--- config.mk ---
export PLATFORM = asap7
export DESIGN_NAME = parity_frame_tx
export DESIGN_NICKNAME = d
export VERILOG_FILES = /design/src/rtl/parity_frame_tx.sv
export SDC_FILE = /design/constraint.sdc
export NUM_CORES = 1
export LEC_CHECK = 0
export BUFFER_PORTS_ARGS = -buffer_cell BUFx4_ASAP7_75t_R
export CORE_MARGIN = 1.2
export CORE_UTILIZATION = 40
export CORNER = BC
export CTS_CLUSTER_SIZE = 28
export DETAILED_ROUTE_END_ITERATION = 7
export PLACE_DENSITY_LB_ADDON = 0.2
export SYNTH_ARGS = -nofsm -noshare
export SYNTH_HDL_FRONTEND = slang
export SYNTH_SLANG_ARGS = --single-unit
export TNS_END_PERCENT = 10
--- constraint.sdc ---
# times in ps, capacitances in fF
create_clock -name clk -period 345 [get_ports clk]
set_input_delay 51.75 -clock clk [delete_from_list [all_inputs] [get_ports clk]]
set_output_delay 51.75 -clock clk [all_outputs]
set_load 2 [all_outputs]
--- src/rtl/parity_frame_tx.sv ---
`default_nettype none
// ============================================================================
// Module   : parity_frame_tx
// Function : Serial frame transmitter: start, DATA_W data bits LSB first,
//            parity, stop. Optional macro PARITY_FRAME_EVEN_SEL_EN adds
//            even_sel to choose even parity per frame (odd by default).
// Revision : 1.0 - initial release
// ============================================================================
module parity_frame_tx #(
  parameter int DATA_W   = 4,
  parameter int BAUD_DIV = 1
) (
  input  logic              clk,
  input  logic              rst,
  input  logic [DATA_W-1:0] data_in,
`ifdef PARITY_FRAME_EVEN_SEL_EN
  input  logic              even_sel,
`endif
  input  logic              in_valid,
  output logic              in_ready,
  output logic              tx_out,
  output logic              busy,
  output logic              frame_done
);

  typedef enum logic [2:0] {
    IDLE   = 3'd0,
    START  = 3'd1,
    DATA   = 3'd2,
    PARITY = 3'd3,
    STOP   = 3'd4
  } state_t;

  localparam logic [7:0] BAUD_LAST = 8'(BAUD_DIV - 1);
  localparam logic [4:0] BIT_LAST  = 5'(DATA_W - 1);

  state_t            state;
  logic [4:0]        bit_cnt;
  logic [7:0]        baud_cnt;
  logic [DATA_W-1:0] shreg;
  logic              par;

  logic              baud_end;
  logic [DATA_W-1:0] shreg_next;
  logic              par_new;

  assign in_ready   = (state == IDLE);
  assign baud_end   = (baud_cnt == BAUD_LAST);
  assign shreg_next = shreg >> 1;

`ifdef PARITY_FRAME_EVEN_SEL_EN
  assign par_new = even_sel ? (^data_in) : (~^data_in);
`else
  assign par_new = ~^data_in;
`endif

  always_ff @(posedge clk) begin
    if (rst) begin
      state      <= IDLE;
      tx_out     <= 1'b1;
      busy       <= 1'b0;
      frame_done <= 1'b0;
      bit_cnt    <= '0;
      baud_cnt   <= '0;
      shreg      <= '0;
      par        <= 1'b0;
    end else begin
      frame_done <= 1'b0;
      case (state)
        IDLE: begin
          tx_out <= 1'b1;
          if (in_valid) begin
            shreg    <= data_in;
            par      <= par_new;
            state    <= START;
            tx_out   <= 1'b0;
            busy     <= 1'b1;
            baud_cnt <= '0;
            bit_cnt  <= '0;
          end
        end
        START: begin
          if (baud_end) begin
            baud_cnt <= '0;
            state    <= DATA;
            tx_out   <= shreg[0];
          end else begin
            baud_cnt <= baud_cnt + 8'd1;
          end
        end
        DATA: begin
          if (baud_end) begin
            baud_cnt <= '0;
            shreg    <= shreg_next;
            if (bit_cnt == BIT_LAST) begin
              bit_cnt <= '0;
              state   <= PARITY;
              tx_out  <= par;
            end else begin
              bit_cnt <= bit_cnt + 5'd1;
              tx_out  <= shreg_next[0];
            end
          end else begin
            baud_cnt <= baud_cnt + 8'd1;
          end
        end
        PARITY: begin
          if (baud_end) begin
            baud_cnt <= '0;
            state    <= STOP;
            tx_out   <= 1'b1;
          end else begin
            baud_cnt <= baud_cnt + 8'd1;
          end
        end
        STOP: begin
          // frame_done marks the first IDLE cycle, when a new word may already be taken
          if (baud_end) begin
            baud_cnt   <= '0;
            state      <= IDLE;
            busy       <= 1'b0;
            frame_done <= 1'b1;
          end else begin
            baud_cnt <= baud_cnt + 8'd1;
          end
        end
        default: begin
          state  <= IDLE;
          tx_out <= 1'b1;
          busy   <= 1'b0;
        end
      endcase
    end
  end

endmodule
`default_nettype wire

==> flow_summary.yaml, run 1 <==
timing:
  fin_setup_tns_ps: 0
  drv_slew: 0
  fin_crit_sh_pct: 75.5
  finalSetupViolCount: 0
  max_freq_ghz: 3.84
  slew-limit-headroom_pct: 63.3
  holdWs_ps: 27.8
  hold_viol: 0
  grt_setup_unrepaired: "no"
  finalCriticalPeriod_ps: 260
  fin_worst_skew_ps: 3.87
  setup_ws_ps: 84.6
  worstMarginPinSlew_ps: 117
global_route:
  grt_pass1_wl_um: 655
  grt_pass1_vias: 1424
  grt_use_total_pct: 5.16
  globalRouteOverflowTotal: 0
  grt_max_degree: 19
layout:
  drive_above_1_share_pct: 29.1
  synthToLayoutAreaGrowth_pct: 8.54
  fin_util_pct: 45.0
  stdcell_count: 229
  nNetsFinal: 183
  antennaDiodeCount: 0
critical_path:
  crit_path_start_kind: "flip-flop"
  cp-end-kind: "output port"
  cp.required_ps: 293
  crit_fanout: 18
  cp_data_arrival_time_ps: 209
  criticalPathCategory: "reg -> out"
clock_network:
  ctsResizeCount: 0
  cts_buffer_depth: 2
  cts_root_buf: "BUFx2"
  cts_hold_buf: 0
  clkLatencyLatePin_ps: 38
  numCtsBuffers: 3
  path_clk_slew_ps: 34
  htreeDepth: 1
  cts_tree: "built"
  post-cts-setup-buffers: 0
  cts.sinks: 24
detailed_routing:
  drc: 0
  finalWirelength_um: 396
  wire_per_inst_um: 1.73
  vias_per_cell: 6.74
  first_iter_violations: 27
  vias: 1544
  final_antenna_net_count: 0
  first_pass_iters: 2
status:
  status: "finished, final reports clean"
power_and_ir_drop:
  p_clk_share_pct: 12.7
  p_sw_share_pct: 41.0
  p_seq_share_pct: 42.6
  intPower_uw: 230
  power_switching_uw: 160
  peakVddDrop_uv: 3740
  p_comb_share_pct: 44.7
  power.density_nw_per_um2: 15900
  p_leak_uw: 0.0143
floorplan:
  start_util_pct: 41.5
  die_h_um: 9.90
  core_area_um2: 54.3
  ioPinCount: 11
  rows: 27
  die-area_um2: 98.1
  die_w_um: 9.90
placed_design:
  dp.cells: 225
  finalWeightedCongestion: 0.508
  dp_slack_ps: 107
  hpwl_um: 296
  io_buffers: 10
synthesis:
  yosysSeqAreaShare_pct: 31.1
  ys.flop_type: "DFFHQNx1"
  synthDistinctLibCells: 36
  synth_warnings: 1
  synth_top_area_share_pct: 31.1
  syn_area_per_cell_um2: 0.132
  syn_nets: 178
  synth_top_area_cell: "DFFHQNx1"
  synthCells: 171
  async_reset_ff_share_pct: 0
  synth_area_leaders: "DFFHQNx1 31%, AOI211x1 5.4%, OAI21x1 4.7%"
  netlist_area_um2: 22.5
  synth_commonest_cells: "24 x DFFHQNx1, 17 x INVx1, 11 x NAND2x1"
  synthMostInstantiatedCell: "DFFHQNx1"
  ys_ff_latch: 24
worst_hold_path:
  hold_class: "in -> reg"
job:
  max-cap-violations: 0
==> final cells by class <==
type,instances,area [um^2]
inverters,18,0.831
fillers,267,29.9
clock inverters,1,0.0729
clock buffers,3,0.219
well taps,54,1.57
repair buffers,10,1.02
multi-input cells,119,13.7
flip-flops and latches,24,7.00
==> state kept, by name, indices dropped and copies added (netlist names) <==
| signal | count |
|---|---|
| busy | 1 |
| baud_cnt | 8 |
| par | 1 |
| shreg | 4 |
| state | 3 |
| frame_done | 1 |
| tx_out | 1 |
| bit_cnt | 5 |
==> path summary, 6_finish.rpt <==
check | from | endpoint | slack, ps | depth (start not counted)
setup / recovery | state[1] | in_ready | 85 | 4
hold / removal | rst | bit_cnt[0] | 28 | 2
setup reg to reg | state[1] | bit_cnt[1] | 108 | 4
hold reg to reg | baud_cnt[6] | baud_cnt[6] | 40 | 1
==> through the flow <==
step                total power, uW  cell area, um^2
floorplan                       326             22.5
global placement                342             24.2
detailed placement              344             24.2
CTS                             390             24.5
global route                    402             24.5
finish                          389             24.5
==> per-layer routing <==
| metal | track usage, % | wire [um] | part of all wire, % | vias to the layer above |
|---|---|---|---|---|
| M7 | 0 | 0 | 0 | - |
| M6 | 0 | 0 | 0 | 0 |
| M5 | 1.07 | 4 | 1.0 | 0 |
| M4 | 1.89 | 22 | 5.6 | 8 |
| M3 | 10.7 | 206 | 52 | 60 |
| M2 | 11.3 | 162 | 41 | 852 |
| M1 | - | - | - | 624 |
==> critical path, stage by stage (launching register included) <==
cell and delay (ps):
DFFHQNx1 86, NAND2x2 29, OR2x6 24, INVx4 9
BUFx4 21
==> cells by family after synthesis <==
family | Yosys count | share of synthesized area (%)
xor+xnor | 5 | 3.56
buf+inv | 28 | 7.96
flops | 24 | 31.1
compound gates | 48 | 28.5
simple gates | 66 | 28.9
==> cells in the final DEF (no fill, tap or decap), types with 2 or more instances in the layout <==
| master | n |
|---|---|
| OR5x1 | 3 |
| AO211x2 | 3 |
| AO21x1 | 6 |
| AND5x1 | 2 |
| OR2x2 | 3 |
| AND4x1 | 8 |
| BUFx4 | 10 |
| OA21x2 | 7 |
| AND2x2 | 6 |
| NAND2x1 | 11 |
| INVx1 | 17 |
| BUFx2 | 3 |
| OAI21x1 | 9 |
| NAND2x2 | 2 |
| AOI211x1 | 7 |
| NOR2x1 | 5 |
| OR4x1 | 3 |
| AOI21x1 | 5 |
| OA211x2 | 4 |
| DFFHQNx1 | 24 |
| OR3x1 | 10 |
| XNOR2x2 | 4 |
| AND3x1 | 10 |
==> power groups by stage <==
| stage | combinational, uW | sequential [uW] | clock (uW) |
|---|---|---|---|
| 2_1_floorplan | 176 | 150 | 0 |
| 3_3_place_gp | 172 | 170 | 0 |
| 3_5_place_dp | 174 | 170 | 0 |
| 4_1_cts | 174 | 166 | 50.0 |
| 5_1_grt | 181 | 168 | 52.8 |
| 6_report | 174 | 166 | 49.5 |
Note: power is estimated with default switching activity, not from simulation.
==> inputs of run 2 (changes only) <==
- clock period: 345 -> 230 ps (I/O delays scaled with it)
==> flow_summary.yaml, run 2 (synthesis gave the netlist of run 1 again) <==
layout:
  nNetsFinal: 192
  antennaDiodeCount: 0
  layout.cells.most_common: "DFFHQNx1"
  drive_above_1_share_pct: 32.6
  most-common-layout-cells: "24 x DFFHQNx1, 17 x INVx1, 11 x NAND2x1"
  fin_util_pct: 46.5
  fillers: 270
  synthToLayoutAreaGrowth_pct: 12.2
  largest_reg_flops: 8
  reg.largest.list: "baud_cnt x8, bit_cnt x5, shreg x4"
  finalInstanceArea_um2: 25.3
  largest-register: "baud_cnt"
placed_design:
  hpwl_um: 300
  io_buffers: 10
  post_dp_cell_area_um2: 24.9
  finalWeightedCongestion: 0.542
detailed_routing:
  wl_m3_um: 194
  wl_m4_um: 20
  vias: 1609
  first_pass_iters: 4
  wire_per_inst_um: 1.64
  vias_per_cell: 6.76
  finalWirelength_um: 390
  m2Wirelength_um: 169
  drc: 0
  first_iter_violations: 10
  final_antenna_net_count: 0
floorplan:
  die-area_um2: 98.1
  core_area_um2: 54.3
  die_h_um: 9.90
  die_w_um: 9.90
  ioPinCount: 11
  start_util_pct: 41.5
  rows: 27
power_and_ir_drop:
  p_leak_uw: 0.0154
  peakVddDrop_uv: 4540
  p_clk_share_pct: 13.2
  power.density_nw_per_um2: 24100
  p_seq_share_pct: 37.7
  power_switching_uw: 241
  intPower_uw: 368
  p_sw_share_pct: 39.5
  p_comb_share_pct: 49.1
timing:
  max_freq_ghz: 4.84
  grt_setup_unrepaired: "no"
  worstMarginPinSlew_ps: 63.2
  finalSetupViolCount: 0
  fin_worst_skew_ps: 2.89
  finalCriticalPeriod_ps: 207
  drv_slew: 0
  hold_viol: 0
  fin_crit_sh_pct: 89.9
  slew-limit-headroom_pct: 80.3
  holdWs_ps: 12.1
  fin_setup_tns_ps: 0
clock_network:
  cts_root_buf: "BUFx2"
  cts_hold_buf: 0
  path_clk_slew_ps: 32
  ctsResizeCount: 0
  clkLatencyLatePin_ps: 37
  cts_buffer_depth: 2
  numCtsBuffers: 3
  cts.sinks: 24
  post-cts-setup-buffers: 0
  htreeDepth: 1
  cts_tree: "built"
worst_hold_path:
  hold_depth: 2
  hold_class: "in -> reg"
  holdPathEnd: "bit_cnt[0]"
  min_from: "rst"
global_route:
  grt_max_degree: 14
  grt_pass1_wl_um: 654
  grt_use_total_pct: 5.04
  globalRouteOverflowTotal: 0
  grt_pass1_vias: 1474
critical_path:
  crit_fanout: 8
  crit_path_start_kind: "flip-flop"
  worstReg2RegStart: "state[0]"
  reg2reg_slack_ps: 32
  cp-end-kind: "output port"
  r2r-end: "shreg[2]"
  criticalPathCategory: "reg -> out"
  r2r_cells: 5
  cp.required_ps: 196
  cp_data_arrival_time_ps: 172
status:
  status: "finished, final reports clean"
job:
  max-cap-violations: 0
-- run 2: cell types whose count changed in the layout (fill, tap and decap cells not counted), sizes merged --
| cell | before | now |
|---|---|---|
| BUF | 13 | 23 |
| INV | 19 | 18 |
-- run 2: layer usage --
layer | track usage (%) | part of all wire [%] | vias to the layer above
M1 | - | - | 642
M2 | 11.3 | 43 | 910
M3 | 10.3 | 50 | 48
M4 | 1.52 | 5.1 | 9
M5 | 1.24 | 1.5 | 0
M6 | 0 | 0 | 0
M7 | 0 | 0 | -
-- run 2: critical path, cell delays in order, from the launching register on --
cell and delay, ps:
DFFHQNx1 61, NAND2x2 23, OR2x6 22, INVx4 8, BUFx4 21
-- run 2: layout make-up --
type | instances | area (um^2) | area share, %
clock buffers | 4 | 0.335 | 1.33
inverters | 18 | 0.831 | 3.29
multi-input cells | 119 | 13.7 | 54.3
flip-flops and latches | 24 | 7.00 | 27.7
well taps | 54 | 1.57 | 6.23
repair buffers | 19 | 1.81 | 7.15
-- run 2: how the worst max path moves through the flow --
stage,start,slack [ps],cells after the start,end
final,state[0],23,4,in_ready
after global routing,state[0],17,4,in_ready
after CTS,state[0],23,4,in_ready
after detailed placement,state[0],36,6,baud_cnt[6]
after global placement,state[0],37,4,baud_cnt[2]
after floorplan,baud_cnt[0],37,6,bit_cnt[1]
-- run 2: per-stage QoR --
step           std cells  power, uW  setup WS [ps]
2_1_floorplan        171        490           37.3
3_3_place_gp         234        533           36.7
3_5_place_dp         234        535           36.3
4_1_cts              238        610           23.0
5_1_grt              238        629           16.6
6_report             238        609           23.2
-- run 2: power by group through the flow --
stage	clock [uW]	sequential [uW]	combinational, uW
after floorplan	0	226	264
after global placement	0	236	297
after detailed placement	0	237	298
after CTS	81.1	230	299
after global routing	84.8	232	312
final	80.1	230	299
==> inputs of run 3 (changes only) <==
- CORE_ASPECT_RATIO: unset -> 1.75
==> flow_summary.yaml, run 3 (synthesis gave the netlist of run 1 again) <==
layout:
  fillers: 320
  most-common-layout-cells: "24 x DFFHQNx1, 17 x INVx1, 11 x NAND2x1"
  layout.cells.most_common: "DFFHQNx1"
  nNetsFinal: 193
  largest-register: "baud_cnt"
  fin_util_pct: 47.2
  finalInstanceArea_um2: 25.8
  largest_reg_flops: 8
  reg.largest.list: "baud_cnt x8, bit_cnt x5, shreg x4"
  antennaDiodeCount: 0
  drive_above_1_share_pct: 32.6
  synthToLayoutAreaGrowth_pct: 14.4
critical_path:
  cp.required_ps: 196
  cp-end-kind: "output port"
  criticalPathCategory: "reg -> out"
  cp_data_arrival_time_ps: 174
  reg2reg_slack_ps: 33
  crit_fanout: 8
  crit_path_start_kind: "flip-flop"
clock_network:
  cts_root_buf: "BUFx2"
  cts_tree: "built"
  post-cts-setup-buffers: 0
  clkLatencyLatePin_ps: 38
  htreeDepth: 1
  cts_buffer_depth: 2
  cts.sinks: 24
  numCtsBuffers: 3
  cts_hold_buf: 0
  path_clk_slew_ps: 31
  ctsResizeCount: 0
floorplan:
  die-area_um2: 99.5
  die_h_um: 12.3
  ioPinCount: 11
  core_area_um2: 54.6
  die_w_um: 8.07
  start_util_pct: 41.3
  rows: 36
job:
  max-cap-violations: 0
timing:
  hold_viol: 0
  finalCriticalPeriod_ps: 208
  max_freq_ghz: 4.80
  drv_slew: 0
  fin_setup_tns_ps: 0
  grt_setup_unrepaired: "no"
  fin_worst_skew_ps: 3.96
  setup_ws_ps: 21.8
  worstMarginPinSlew_ps: 63.0
  slew-limit-headroom_pct: 80.3
  finalSetupViolCount: 0
  fin_crit_sh_pct: 90.5
placed_design:
  finalWeightedCongestion: 0.474
  dp_slack_ps: 35.5
  io_buffers: 10
  hpwl_um: 347
  post_dp_cell_area_um2: 25.6
detailed_routing:
  wl_m4_um: 15
  wl_m3_um: 256
  first_iter_violations: 21
  vias: 1526
  finalWirelength_um: 421
  vias_per_cell: 5.96
  first_pass_iters: 2
  wire_per_inst_um: 1.64
  final_antenna_net_count: 0
  drc: 0
  m2Wirelength_um: 142
global_route:
  grt_pass1_vias: 1590
  grt_max_degree: 14
  grt_use_total_pct: 5.48
  globalRouteOverflowTotal: 0
  grt_pass1_wl_um: 718
power_and_ir_drop:
  power.density_nw_per_um2: 23100
  peakVddDrop_uv: 7020
  power_uw: 595
  p_leak_uw: 0.0155
worst_hold_path:
  hold_class: "in -> reg"
status:
  status: "finished, final reports clean"
[run 3: cell types whose count changed in the layout (fill, tap and decap cells not counted)]
cell,before,now
BUFx4f,1,0
BUFx3,9,10
[run 3: area by class of cell]
| type | instances | area (um^2) | area share [%] |
|---|---|---|---|
| clock buffer | 3 | 0.219 | 0.848 |
| inverter | 18 | 0.831 | 3.22 |
| multi-input combinational | 119 | 13.7 | 53.3 |
| sequential | 24 | 7.00 | 27.1 |
| tap | 72 | 2.10 | 8.14 |
| timing repair buffer | 20 | 1.90 | 7.35 |
[run 3: worst paths after layout]
path	start	end	cells after the start
setup / recovery	state[2]	in_ready	4
setup reg to reg	state[2]	baud_cnt[5]	6
hold reg to reg	baud_cnt[6]	baud_cnt[6]	1
hold / removal	rst	bit_cnt[0]	2
[run 3: critical path: stages (launching register included)]
cell      delay (ps)
DFFHQNx1          61
INVx1             20
OR2x6             24
INVx4              9
BUFx4             20
[run 3: power by group]
part           internal, uW  leakage [uW]  switching, uW
registers               201       0.00390           27.8
clock network          18.0      0.000130           47.3
logic                   136        0.0115            165
[run 3: routing by layer]
metal	vias to the layer above	global-route usage (%)	part of all wire [%]
M7	-	0	0
M6	0	0	0
M5	0	1.33	1.4
M4	8	1.25	3.6
M3	30	13.8	61
M2	845	9.62	34
M1	643	-	-
[run 3: stage by stage]
stage | hold WS [ps] | instances
2_1_floorplan | 37.1 | 171
3_3_place_gp | 38.5 | 253
3_5_place_dp | 39.6 | 253
4_1_cts | 12.7 | 256
5_1_grt | 12.0 | 256
6_report | 12.6 | 256
